===== config.mk =====
export PLATFORM = ihp-sg13g2
export DESIGN_NAME = sayeh_mem_arbiter_flat
export DESIGN_NICKNAME = d
export VERILOG_FILES = /design/src/rtl/sayeh_mem_arbiter_if.sv /design/src/rtl/sayeh_mem_arbiter.sv /design/src/flat_wrapper.sv
export SDC_FILE = /design/constraint.sdc
export NUM_CORES = 1
export LEC_CHECK = 0
export ABC_AREA = 1
export BUFFER_PORTS_ARGS = -buffer_cell sg13g2_buf_2
export CORE_UTILIZATION = 30
export CTS_CLUSTER_DIAMETER = 120
export DETAILED_ROUTE_END_ITERATION = 8
export HOLD_SLACK_MARGIN = 0.15
export SLEW_MARGIN = 20
export SYNTH_ARGS = -nofsm -noshare
export SYNTH_HDL_FRONTEND = slang
export SYNTH_SLANG_ARGS = --single-unit

===== constraint.sdc =====
create_clock -name clk -period 1.1 [get_ports clk]
set_input_delay 0.165 -clock clk [delete_from_list [all_inputs] [get_ports clk]]
set_output_delay 0.165 -clock clk [all_outputs]
set_load 0.02 [all_outputs]

===== src/rtl/sayeh_mem_arbiter_if.sv =====
// Bus bundle for the SAYEH memory arbiter: CPU strobes, DMA port and external memory side.
// slave is the arbiter's view; master is the view of the requesters plus memory.
interface sayeh_mem_arbiter_if #(
    parameter int AW = 16,
    parameter int DW = 16
);
    logic          cpu_rd;
    logic          cpu_wr;
    logic [AW-1:0] cpu_addr;
    logic [DW-1:0] cpu_wdata;
    logic [DW-1:0] cpu_rdata;
    logic          cpu_done;
    logic          dma_req;
    logic          dma_we;
    logic [AW-1:0] dma_addr;
    logic [DW-1:0] dma_wdata;
    logic [DW-1:0] dma_rdata;
    logic          dma_done;
    logic          cpu_gnt;
    logic          dma_gnt;
    logic          bus_err;
    logic          mem_read;
    logic          mem_write;
    logic [AW-1:0] mem_addr;
    logic [DW-1:0] mem_wdata;
    logic [DW-1:0] mem_rdata;
    logic          MemDataready;

    modport slave (
        input  cpu_rd, cpu_wr, cpu_addr, cpu_wdata,
        input  dma_req, dma_we, dma_addr, dma_wdata,
        input  mem_rdata, MemDataready,
        output cpu_rdata, cpu_done, dma_rdata, dma_done,
        output cpu_gnt, dma_gnt, bus_err,
        output mem_read, mem_write, mem_addr, mem_wdata
    );

    modport master (
        output cpu_rd, cpu_wr, cpu_addr, cpu_wdata,
        output dma_req, dma_we, dma_addr, dma_wdata,
        output mem_rdata, MemDataready,
        input  cpu_rdata, cpu_done, dma_rdata, dma_done,
        input  cpu_gnt, dma_gnt, bus_err,
        input  mem_read, mem_write, mem_addr, mem_wdata
    );
endinterface


===== src/rtl/sayeh_mem_arbiter.sv =====
// Two-requester (CPU, DMA) arbiter for SAYEH's single memory port.
// One transfer in flight, MemDataready handshake, timeout abort, anti-starvation streak counter.
module sayeh_mem_arbiter #(
    parameter int AW         = 16,
    parameter int DW         = 16,
    parameter int CPU_STREAK = 4,
    parameter int TIMEOUT    = 255
) (
    input  logic clk,
    input  logic ExternalReset,
    sayeh_mem_arbiter_if.slave bus
);
    localparam int SW = (CPU_STREAK < 1) ? 1 : $clog2(CPU_STREAK + 1);
    localparam logic [SW-1:0] STREAK_MAX = SW'(CPU_STREAK);
    localparam logic [7:0]    TIMEOUT_C  = 8'(TIMEOUT);

    typedef enum logic [1:0] {
        IDLE,
        XFER,
        GAP
    } state_t;

    state_t        state_q;
    logic [SW-1:0] streak_q;
    logic [7:0]    wait_q;
    logic [7:0]    wait_d;
    logic [DW-1:0] cpu_rdata_q;
    logic [DW-1:0] dma_rdata_q;
    logic          cpu_done_q;
    logic          dma_done_q;
    logic          cpu_gnt_q;
    logic          dma_gnt_q;
    logic          bus_err_q;
    logic          mem_read_q;
    logic          mem_write_q;
    logic [AW-1:0] mem_addr_q;
    logic [DW-1:0] mem_wdata_q;

    logic cpu_req;
    logic grant_dma;
    logic grant_cpu;

    // DMA wins when alone, or when the CPU has used up its streak while DMA waited.
    always_comb begin
        cpu_req   = bus.cpu_rd | bus.cpu_wr;
        grant_dma = bus.dma_req && (!cpu_req || (streak_q == STREAK_MAX));
        grant_cpu = cpu_req && !grant_dma;
        wait_d    = wait_q + 8'd1;
    end

    always_ff @(posedge clk) begin
        if (ExternalReset) begin
            state_q     <= IDLE;
            streak_q    <= '0;
            wait_q      <= '0;
            cpu_rdata_q <= '0;
            dma_rdata_q <= '0;
            cpu_done_q  <= 1'b0;
            dma_done_q  <= 1'b0;
            cpu_gnt_q   <= 1'b0;
            dma_gnt_q   <= 1'b0;
            bus_err_q   <= 1'b0;
            mem_read_q  <= 1'b0;
            mem_write_q <= 1'b0;
            mem_addr_q  <= '0;
            mem_wdata_q <= '0;
        end else begin
            cpu_done_q <= 1'b0;
            dma_done_q <= 1'b0;
            bus_err_q  <= 1'b0;
            case (state_q)
                IDLE: begin
                    if (grant_dma) begin
                        mem_addr_q  <= bus.dma_addr;
                        mem_wdata_q <= bus.dma_wdata;
                        mem_read_q  <= !bus.dma_we;
                        mem_write_q <= bus.dma_we;
                        dma_gnt_q   <= 1'b1;
                        streak_q    <= '0;
                        wait_q      <= '0;
                        state_q     <= XFER;
                    end else if (grant_cpu) begin
                        // Read has priority when both CPU strobes are high.
                        mem_addr_q  <= bus.cpu_addr;
                        mem_wdata_q <= bus.cpu_wdata;
                        mem_read_q  <= bus.cpu_rd;
                        mem_write_q <= !bus.cpu_rd;
                        cpu_gnt_q   <= 1'b1;
                        if (!bus.dma_req)
                            streak_q <= '0;
                        else if (streak_q != STREAK_MAX)
                            streak_q <= streak_q + 1'b1;
                        wait_q      <= '0;
                        state_q     <= XFER;
                    end
                end
                XFER: begin
                    if (bus.MemDataready || (wait_d == TIMEOUT_C)) begin
                        if (bus.MemDataready && mem_read_q) begin
                            if (cpu_gnt_q)
                                cpu_rdata_q <= bus.mem_rdata;
                            else
                                dma_rdata_q <= bus.mem_rdata;
                        end
                        bus_err_q   <= !bus.MemDataready;
                        cpu_done_q  <= cpu_gnt_q;
                        dma_done_q  <= dma_gnt_q;
                        cpu_gnt_q   <= 1'b0;
                        dma_gnt_q   <= 1'b0;
                        mem_read_q  <= 1'b0;
                        mem_write_q <= 1'b0;
                        state_q     <= GAP;
                    end else begin
                        wait_q <= wait_d;
                    end
                end
                GAP:     state_q <= IDLE;
                default: state_q <= IDLE;
            endcase
        end
    end

    assign bus.cpu_rdata = cpu_rdata_q;
    assign bus.dma_rdata = dma_rdata_q;
    assign bus.cpu_done  = cpu_done_q;
    assign bus.dma_done  = dma_done_q;
    assign bus.cpu_gnt   = cpu_gnt_q;
    assign bus.dma_gnt   = dma_gnt_q;
    assign bus.bus_err   = bus_err_q;
    assign bus.mem_read  = mem_read_q;
    assign bus.mem_write = mem_write_q;
    assign bus.mem_addr  = mem_addr_q;
    assign bus.mem_wdata = mem_wdata_q;
endmodule


===== src/flat_wrapper.sv =====
// flat-port wrapper written by rule: the top's interface ports become plain ports
module sayeh_mem_arbiter_flat 
#(
    parameter int AW         = 16,
    parameter int DW         = 16,
    parameter int CPU_STREAK = 4,
    parameter int TIMEOUT    = 255
)
  (clk, ExternalReset, bus_cpu_rd, bus_cpu_wr, bus_cpu_addr, bus_cpu_wdata, bus_dma_req, bus_dma_we, bus_dma_addr, bus_dma_wdata, bus_mem_rdata, bus_MemDataready, bus_cpu_rdata, bus_cpu_done, bus_dma_rdata, bus_dma_done, bus_cpu_gnt, bus_dma_gnt, bus_bus_err, bus_mem_read, bus_mem_write, bus_mem_addr, bus_mem_wdata);
  sayeh_mem_arbiter_if #(.AW(AW), .DW(DW)) bus_i ();
  input  logic clk;
  input  logic ExternalReset;
  input wire logic [$bits(bus_i.cpu_rd)-1:0] bus_cpu_rd;
  input wire logic [$bits(bus_i.cpu_wr)-1:0] bus_cpu_wr;
  input wire logic [$bits(bus_i.cpu_addr)-1:0] bus_cpu_addr;
  input wire logic [$bits(bus_i.cpu_wdata)-1:0] bus_cpu_wdata;
  input wire logic [$bits(bus_i.dma_req)-1:0] bus_dma_req;
  input wire logic [$bits(bus_i.dma_we)-1:0] bus_dma_we;
  input wire logic [$bits(bus_i.dma_addr)-1:0] bus_dma_addr;
  input wire logic [$bits(bus_i.dma_wdata)-1:0] bus_dma_wdata;
  input wire logic [$bits(bus_i.mem_rdata)-1:0] bus_mem_rdata;
  input wire logic [$bits(bus_i.MemDataready)-1:0] bus_MemDataready;
  output wire logic [$bits(bus_i.cpu_rdata)-1:0] bus_cpu_rdata;
  output wire logic [$bits(bus_i.cpu_done)-1:0] bus_cpu_done;
  output wire logic [$bits(bus_i.dma_rdata)-1:0] bus_dma_rdata;
  output wire logic [$bits(bus_i.dma_done)-1:0] bus_dma_done;
  output wire logic [$bits(bus_i.cpu_gnt)-1:0] bus_cpu_gnt;
  output wire logic [$bits(bus_i.dma_gnt)-1:0] bus_dma_gnt;
  output wire logic [$bits(bus_i.bus_err)-1:0] bus_bus_err;
  output wire logic [$bits(bus_i.mem_read)-1:0] bus_mem_read;
  output wire logic [$bits(bus_i.mem_write)-1:0] bus_mem_write;
  output wire logic [$bits(bus_i.mem_addr)-1:0] bus_mem_addr;
  output wire logic [$bits(bus_i.mem_wdata)-1:0] bus_mem_wdata;
  assign bus_i.cpu_rd = bus_cpu_rd;
  assign bus_i.cpu_wr = bus_cpu_wr;
  assign bus_i.cpu_addr = bus_cpu_addr;
  assign bus_i.cpu_wdata = bus_cpu_wdata;
  assign bus_i.dma_req = bus_dma_req;
  assign bus_i.dma_we = bus_dma_we;
  assign bus_i.dma_addr = bus_dma_addr;
  assign bus_i.dma_wdata = bus_dma_wdata;
  assign bus_i.mem_rdata = bus_mem_rdata;
  assign bus_i.MemDataready = bus_MemDataready;
  assign bus_cpu_rdata = bus_i.cpu_rdata;
  assign bus_cpu_done = bus_i.cpu_done;
  assign bus_dma_rdata = bus_i.dma_rdata;
  assign bus_dma_done = bus_i.dma_done;
  assign bus_cpu_gnt = bus_i.cpu_gnt;
  assign bus_dma_gnt = bus_i.dma_gnt;
  assign bus_bus_err = bus_i.bus_err;
  assign bus_mem_read = bus_i.mem_read;
  assign bus_mem_write = bus_i.mem_write;
  assign bus_mem_addr = bus_i.mem_addr;
  assign bus_mem_wdata = bus_i.mem_wdata;
  sayeh_mem_arbiter #(.AW(AW), .DW(DW), .CPU_STREAK(CPU_STREAK), .TIMEOUT(TIMEOUT)) u_core (.clk(clk), .ExternalReset(ExternalReset), .bus(bus_i));
endmodule

Word-level counts from Yosys, hierarchy flattened
Cells that the tools add are included. Widths: inputs -> output; s select.

Output and inout port bits: 71. Logic and storage cells: 82. Flip-flop bits (word level): 84.

Eq/ne operators: 11. Muxes and demuxes: 28. $add $sub $neg: 2. Reductions and logical operators: 23. Bitwise logic cells: 4.

Operators with widths (number): $mux 16 (4); $mux 8 (3); $pmux 8 s2 (1); $mux 3 (4); $reduce_and 3->1 (4); $reduce_and 4->1 (3); $add 8x1->8 const B (1); $eq 8x8->1 const B (1); $mux 1 (8); $pmux 1 s2 (4); $mux 2 (3); $ne 2x1->1 const B (3); $ne 3x1->1 const B (2); $logic_not 1->1 (5); $ne 2x2->1 const B (2); $pmux 2 s2 (1); $reduce_and 2->1 (2); $reduce_bool 2->1 (2); $add 3x1->3 const B (1); $eq 3x3->1 const B (1); $logic_and 1x1->1 (3); $ne 3x3->1 const B (1); $not 1->1 (3); $reduce_or 3->1 (1); 4 further kinds (5).

Longest topological paths before layout
Gate-level depths: netlist (run 1).

Depth after elaboration: 9. Mapped depth: 11. Depth with buffers taken out: 10.

Least setup slack after synthesis (run 1)
OpenSTA, ideal clock, no wires.

Kind: reg-to-reg. From: register u_core.wait_q[1]. To: register u_core.wait_q[1]. Period minus slack after synthesis: 1050 ps. Arrival time: 924 ps. Path slack: 50 ps. Cell stages (with the launch flop): 10. Library setup time: 126 ps. Path through: dfrbpq_1 nand2_2 nor2_2 nand4_1 nand3_1 nand3_1 buf_8 nand2_2 nand2_1 a21oi_1.

Longest elaborated chain between the ends: 5.

RTL lines: start: declaration (line sayeh_mem_arbiter.sv:25) `logic [7:0] wait_q;`; start signal: assignment (line sayeh_mem_arbiter.sv:114) `wait_q <= wait_d;`; $add 8x1->8 * (line sayeh_mem_arbiter.sv:48) `wait_d = wait_q + 8'd1;`; $eq 8x8->1 (line sayeh_mem_arbiter.sv:98) `if (bus.MemDataready || (wait_d == TIMEOUT_C)) begin`; $logic_or 1x1->1 (line sayeh_mem_arbiter.sv:98); $ne 2x2->1 (no source line); $reduce_and 3->1 (no source line).

Mark *: on every way between the ends. The rest lies on a longest branch, timed or not. The select of a mux whose other input is x is not followed. A chain may end at the register's enable or synchronous reset.

Final worst setup path (run 1)
From: register u_core.wait_q[3]. To: register u_core.wait_q[7].

Same word-level chain as after synthesis.

==> run metrics, run 1 <==
outcome finished with violations; violations in the final reports max-fanout violations, negative setup slack; sequential fraction of the synthesis area 57.7%; number of H-tree branching levels 4; placement row count 40; Storage cell area 4120 um2; count of synthesis-stage warnings from yosys 1; reg-to-reg setup timing slack -0.08 ns; remaining antenna violation count after routing 0; CP endpoint u_core.wait_q[7]; number of global-route vias before repair 4,554; global-route wire length before repair 30,100 um; setup-violating endpoint count in the final report 12; maximum frequency from static timing analysis 0.846 GHz; worst reg2reg path endpoint u_core.wait_q[7]; RSZ-0062 raised after global routing yes; Clk Latency, worst-skew pair 0.30 ns; max-capacitance violation count 0; All-Layer GR Usage 7.46%; capturing element type of the critical path flip-flop; top cells by area in the synthesized netlist dfrbpq_1 58%, a21oi_1 14%, o21ai_1 8.4%; detail-routed via count per cell 4.93; post-layout minimum cycle time 1.18 ns; Avg Inst Size Synth 15.9 um2; hpwl dp 14,200 um; launching element type of the critical path flip-flop; final critical-path setup slack -0.0816 ns; router iterations before antenna repair 4; largest area contributor in the netlist dfrbpq_1; antenna violations before repair 0; Post-Syn Area 7140 um2; CTS tree built; Multi-input gate area 2590 um2; top cell type's share of synthesized area 57.7%; number of DRC violations after detailed routing 0; number of slew-limit violations in the final report 0; count of nets after finishing 942; power density normalized to cell area 720 nW/um2; pins over their fanout limit 1; transition at the pin with the smallest max-transition slack 0.183 ns; most frequently used cell type in the post-synthesis netlist a21oi_1; most common flop cell mapped by yosys dfrbpq_1; largest net degree at the start of global routing 17; Leak 792 nW; Hold Worst Slack 0.173 ns; worst path required time 1.28 ns; #FFs+latches synth 84; standard cell core area 23,200 um2; Starting DRT DRC Count 182; Final Hold Vio Count 0; overall power consumption 8.70 mW; startpoint-to-endpoint class of the critical path flip-flop to flip-flop; worst clock skew 0.00479 ns; number of top-level pins 158; global route overflow 0; TritonCTS buffer count 17; Clock Tree Root buf_8; sinks on the clock net 84; area of the die 35,800 um2; total routed wirelength 19,800 um; share of layout cells above drive strength 1 28.1%; routed via count 4,268; Area growth, synth to finish 69.4%; FILL cells 1,319; Max-Slew Margin vs Limit 92.7%; Die Span Y 189 um; reg-to-reg critical path startpoint u_core.wait_q[3]; worst IR drop on VDD 11.7 mV; depth of the worst register-to-register path 12; post-detailed-route wirelength per cell 22.8 um; Worst Setup SP u_core.wait_q[3]; input/output buffers 157; die extent in x 189 um; CTS Buffer Depth 2; path type of the worst min-delay path primary input to flip-flop; final weighted congestion in routability-driven placement 0.585; clock-pin slew on the worst setup and hold paths 0.03 ns; count of distinct cell types in the synthesized netlist 24; antenna cells 0; tap cell count 0; synthesized instance count 448; data arrival time at the worst-slack endpoint 1.36 ns; synth cell count leaders 110 x a21oi_1, 84 x dfrbpq_1, 66 x o21ai_1; final clock period utilization by the worst path 107%; Initial Utilization 30.7%; critical path peak fanout 3
[area by class of cell]
cell class	count	share of cell area, %
clock inverters	12	0.540
flip-flops and latches	84	34.1
repair buffers	334	30.3
clock buffers	17	6.20
multi-input cells	286	21.5
tie cells	84	5.04
inverters	48	2.33
[critical path, cell delays in order (launching register included)]
cell,delay (ns)
dfrbpq_2,0.19
nand2_2,0.06
nor2_2,0.09
nand4_1,0.14
buf_1,0.10
buf_1,0.07
buf_1,0.07
buf_1,0.06
buf_1,0.06
buf_1,0.06
and2_1,0.08
nand2_2,0.03
a21oi_2,0.05
[flip-flops by register name, indices dropped and copies added (netlist names)]
register and count:
u_core.bus.cpu_gnt 1, u_core.bus.dma_done 1, u_core.bus.dma_gnt 1, u_core.state_q 2
u_core.bus.cpu_done 1, u_core.streak_q 3, u_core.bus.mem_write 1, u_core.bus.mem_wdata 16
u_core.bus.dma_rdata 16, u_core.bus.mem_addr 16, u_core.wait_q 8, u_core.bus.cpu_rdata 16
u_core.bus.mem_read 1, u_core.bus.bus_err 1
[layout by cell type, fill, tap and decap left out, drive strengths merged]
cell	synthesis	routed
buf	29	268
a21oi	110	110
tiehi	1	84
dfrbpq	84	84
dlygate4sd3	0	83
o21ai	66	66
inv	48	60
nand2	59	59
nor2	20	20
nand3	12	12
nor3	6	6
nor2b	4	4
nand2b	2	2
xor2	2	2
and3	1	1
a21o	1	1
nand4	1	1
and2	1	1
a22oi	1	1
[per-layer routing]
layer	up-vias	wire length [um]	track usage [%]
Metal3	76	8970	12.1
Metal1	2311	-	-
Metal5	-	0	0
Metal4	0	445	0.137
Metal2	1881	10300	18.2
[timing repair]
item	4_1_cts	5_1_grt
pin swaps	11	4
hold endpoints to repair	69	3
hold buffers	82	1
setup endpoints to repair	13	49
gates resized for setup	8	22
setup buffers	11	5
[worst min-delay path by stage]
stage                             from                      end  slack [ns]  cells past startpoint
2_1_floorplan         bus_MemDataready       u_core.bus.bus_err        0.22                      1
5_1_grt                    bus_dma_req       u_core.streak_q[0]        0.19                      5
3_5_place_dp   u_core.bus.cpu_rdata[9]  u_core.bus.cpu_rdata[9]        0.28                      2
4_1_cts                  ExternalReset         u_core.wait_q[3]        0.01                      2
6_report                   bus_dma_req       u_core.streak_q[0]        0.17                      5
3_3_place_gp   u_core.bus.dma_rdata[3]  u_core.bus.dma_rdata[3]        0.28                      2
[report_power, final]
group          internal [mW]  total, mW  switching (mW)
sequential              4.37       4.44          0.0692
combinational          0.519       1.05           0.534
clock                   2.21       3.21           0.998
total                   7.09       8.70            1.60
[cell families after synthesis]
family | count (synthesis) | share of synthesized area [%]
AOI/OAI and AO/OA | 178 | 22.7
and+or+nand+nor | 106 | 12.1
DFF | 84 | 57.7
buffers and inverters | 77 | 7.07
xor gates and xnor gates | 2 | 0.407
other | 1 | 0.102
[stage by stage]
stage | std cells | instance area [um2] | setup slack (ns) | util (%) | TNS (ns)
final | 865 | 12100 | -0.0816 | 52.0 | -0.586
after global placement | 737 | 9660 | -0.0168 | 41.6 | -0.143
after detailed placement | 737 | 9660 | -0.0491 | 41.6 | -0.470
after global routing | 865 | 12100 | -0.165 | 52.0 | -2.19
after floorplan | 531 | 7740 | 0.0499 | - | 0
after CTS | 859 | 11900 | -0.0159 | 51.4 | -0.0795
Note: power is estimated with default switching activity, not from simulation.
==> run 2: changes to the inputs <==
Settings changed: CORE_ASPECT_RATIO set to 0.8.
==> run 2 against run 1 <==
The run still ends with max-fanout violations, negative setup slack unresolved. Die area increased by 0.19%. Worst setup slack improved by 0.063 ns. Cell area increased by 0.32%. Sequential share of layout area decreased by 0.12 points. Count of clock-buffer cells in the layout unchanged. Critical path depth decreased by 3. Power increased by 0.47%. Register-to-register slack improved by 0.06 ns. Non-clock buffer count increased by 3. Critical endpoint is now u_core.wait_q[3]. Largest power group unchanged.
==> run metrics, run 2 (synthesis gave the netlist of run 1 again) <==
most common cell after layout, fill and taps aside buf_2; remaining antenna violation count after routing 0; Multi-input gate area 2580 um2; number of buffer and inverter instances along the worst setup path 3; Setup TNS Final -0.0638 ns; final weighted congestion in routability-driven placement 0.596; Design Area, Final 12,100 um2; Die Span Y 173 um; die extent in x 207 um; maximum frequency from static timing analysis 0.894 GHz; TritonCTS buffer count 17; All-Layer GR Usage 7.57%; Clock Tree Root buf_8; total routed wirelength 20,200 um; Max-Slew Margin vs Limit 92.7%; Clk Latency, worst-skew pair 0.30 ns; capturing element type of the critical path flip-flop; placement row count 36; Initial Utilization 30.5%; antenna violations before repair 0; critical path peak fanout 7; standard cell core area 23,400 um2; Area growth, synth to finish 69.9%; startpoint-to-endpoint class of the critical path flip-flop to flip-flop; overall power consumption 8.74 mW; data arrival time at the worst-slack endpoint 1.29 ns; largest net degree at the start of global routing 17; tap cell count 0; worst clock skew 0.00258 ns; CTS tree built; Leak 799 nW; post-detailed-route wirelength per cell 23.3 um; share of layout cells above drive strength 1 28.3%; setup-violating endpoint count in the final report 7; number of H-tree branching levels 4; number of top-level pins 158; transition at the pin with the smallest max-transition slack 0.184 ns; path type of the worst min-delay path primary input to flip-flop; global-route wire length before repair 30,600 um; Critical Path Max Stage Delay 0.19 ns; crit-path cells buf_2 > nand3_1 > nor3_1 > nand3_1 > nand3_1 > buf_4 > buf_8 > nand3_1 > a21oi_1; CTS Buffer Depth 2; Critical-path top delay cell dfrbpq_1; power density normalized to cell area 721 nW/um2; worst path required time 1.27 ns; violations in the final reports max-fanout violations, negative setup slack; global route overflow 0; Post-Place Cell Area 9790 um2; pins over their fanout limit 1; router iterations before antenna repair 4; FILL cells 1,335; Final Hold Vio Count 0; Storage cell area 4120 um2; number of slew-limit violations in the final report 0; number of global-route vias before repair 4,547; launching element type of the critical path flip-flop; clock-pin slew on the worst setup and hold paths 0.03 ns; final critical-path setup slack -0.0188 ns; number of DRC violations after detailed routing 0; detail-routed via count per cell 4.92; max-capacitance violation count 0; worst IR drop on VDD 10.6 mV; cell family with the largest share of critical-path delay simple AND/OR/NAND/NOR gates; post-layout minimum cycle time 1.12 ns; hpwl dp 14,200 um; count of nets after finishing 945; RSZ-0062 raised after global routing yes; share of the core filled with cells 51.8%; final clock period utilization by the worst path 102%; routed via count 4,268; highest-count cells in the layout ignoring fill and taps 175 x buf_2, 106 x a21oi_1, 84 x tiehi, 82 x dlygate4sd3_1, 81 x dfrbpq_1; input/output buffers 157; sinks on the clock net 84; Starting DRT DRC Count 185; antenna cells 0; most used cell along the critical path nand3_1; outcome finished with violations; area of the die 35,900 um2
## run 2: what timing repair did
item | in CTS | in global routing
pin swaps | 8 | 9
hold buffers | 82 | 0
setup buffers | 7 | 2
setup endpoints to repair | 13 | 44
resized for setup | 5 | 22
hold endpoints to repair | 66 | 0
## run 2: through the flow
step                instances  hold slack [ns]  setup slack, ns
CTS                       866            0.162          -0.0115
finish                    868            0.173          -0.0188
floorplan                 531            0.221           0.0499
global route              868            0.181           -0.125
detailed placement        748            0.278           -0.140
global placement          747            0.276           0.0125
## run 2: area by class of cell
cell class	instances	area share, %
Clock buffer	17	6.18
Clock inverter	12	0.539
Inverter	48	2.29
Multi-Input combinational cell	286	21.3
Sequential cell	84	34.0
Tie cell	84	5.03
Timing Repair Buffer	337	30.7
## run 2: worst paths after layout
path / start / endpoint / slack [ns] / cells after the start
min: bus_dma_req / u_core.streak_q[0] / 0.17 / 5
max reg2reg: u_core.wait_q[1] / u_core.wait_q[3] / -0.02 / 9
max: u_core.wait_q[1] / u_core.wait_q[3] / -0.02 / 9
min reg2reg: u_core.bus.dma_rdata[2] / u_core.bus.dma_rdata[2] / 0.29 / 2
## run 2: tightest hold or removal path, stage by stage
cell and delay [ns]:
buf_2 0.07, inv_1 0.05, nor2_1 0.06, a21oi_1 0.07
nor3_1 0.03
## run 2: routing by layer
metal | GRT usage (%) | wire [um] | vias up | part of all wire, %
Metal5 | 0 | 0 | - | 0
Metal4 | 0.205 | 498 | 0 | 2.5
Metal3 | 12.5 | 8950 | 100 | 44
Metal2 | 18.0 | 10800 | 1856 | 53
Metal1 | - | - | 2312 | -
## run 2: report_power, final
group          switching (mW)  internal [mW]  total [mW]
registers              0.0698           4.37        4.44
clock network            1.02           2.21        3.23
logic                   0.545          0.526        1.07
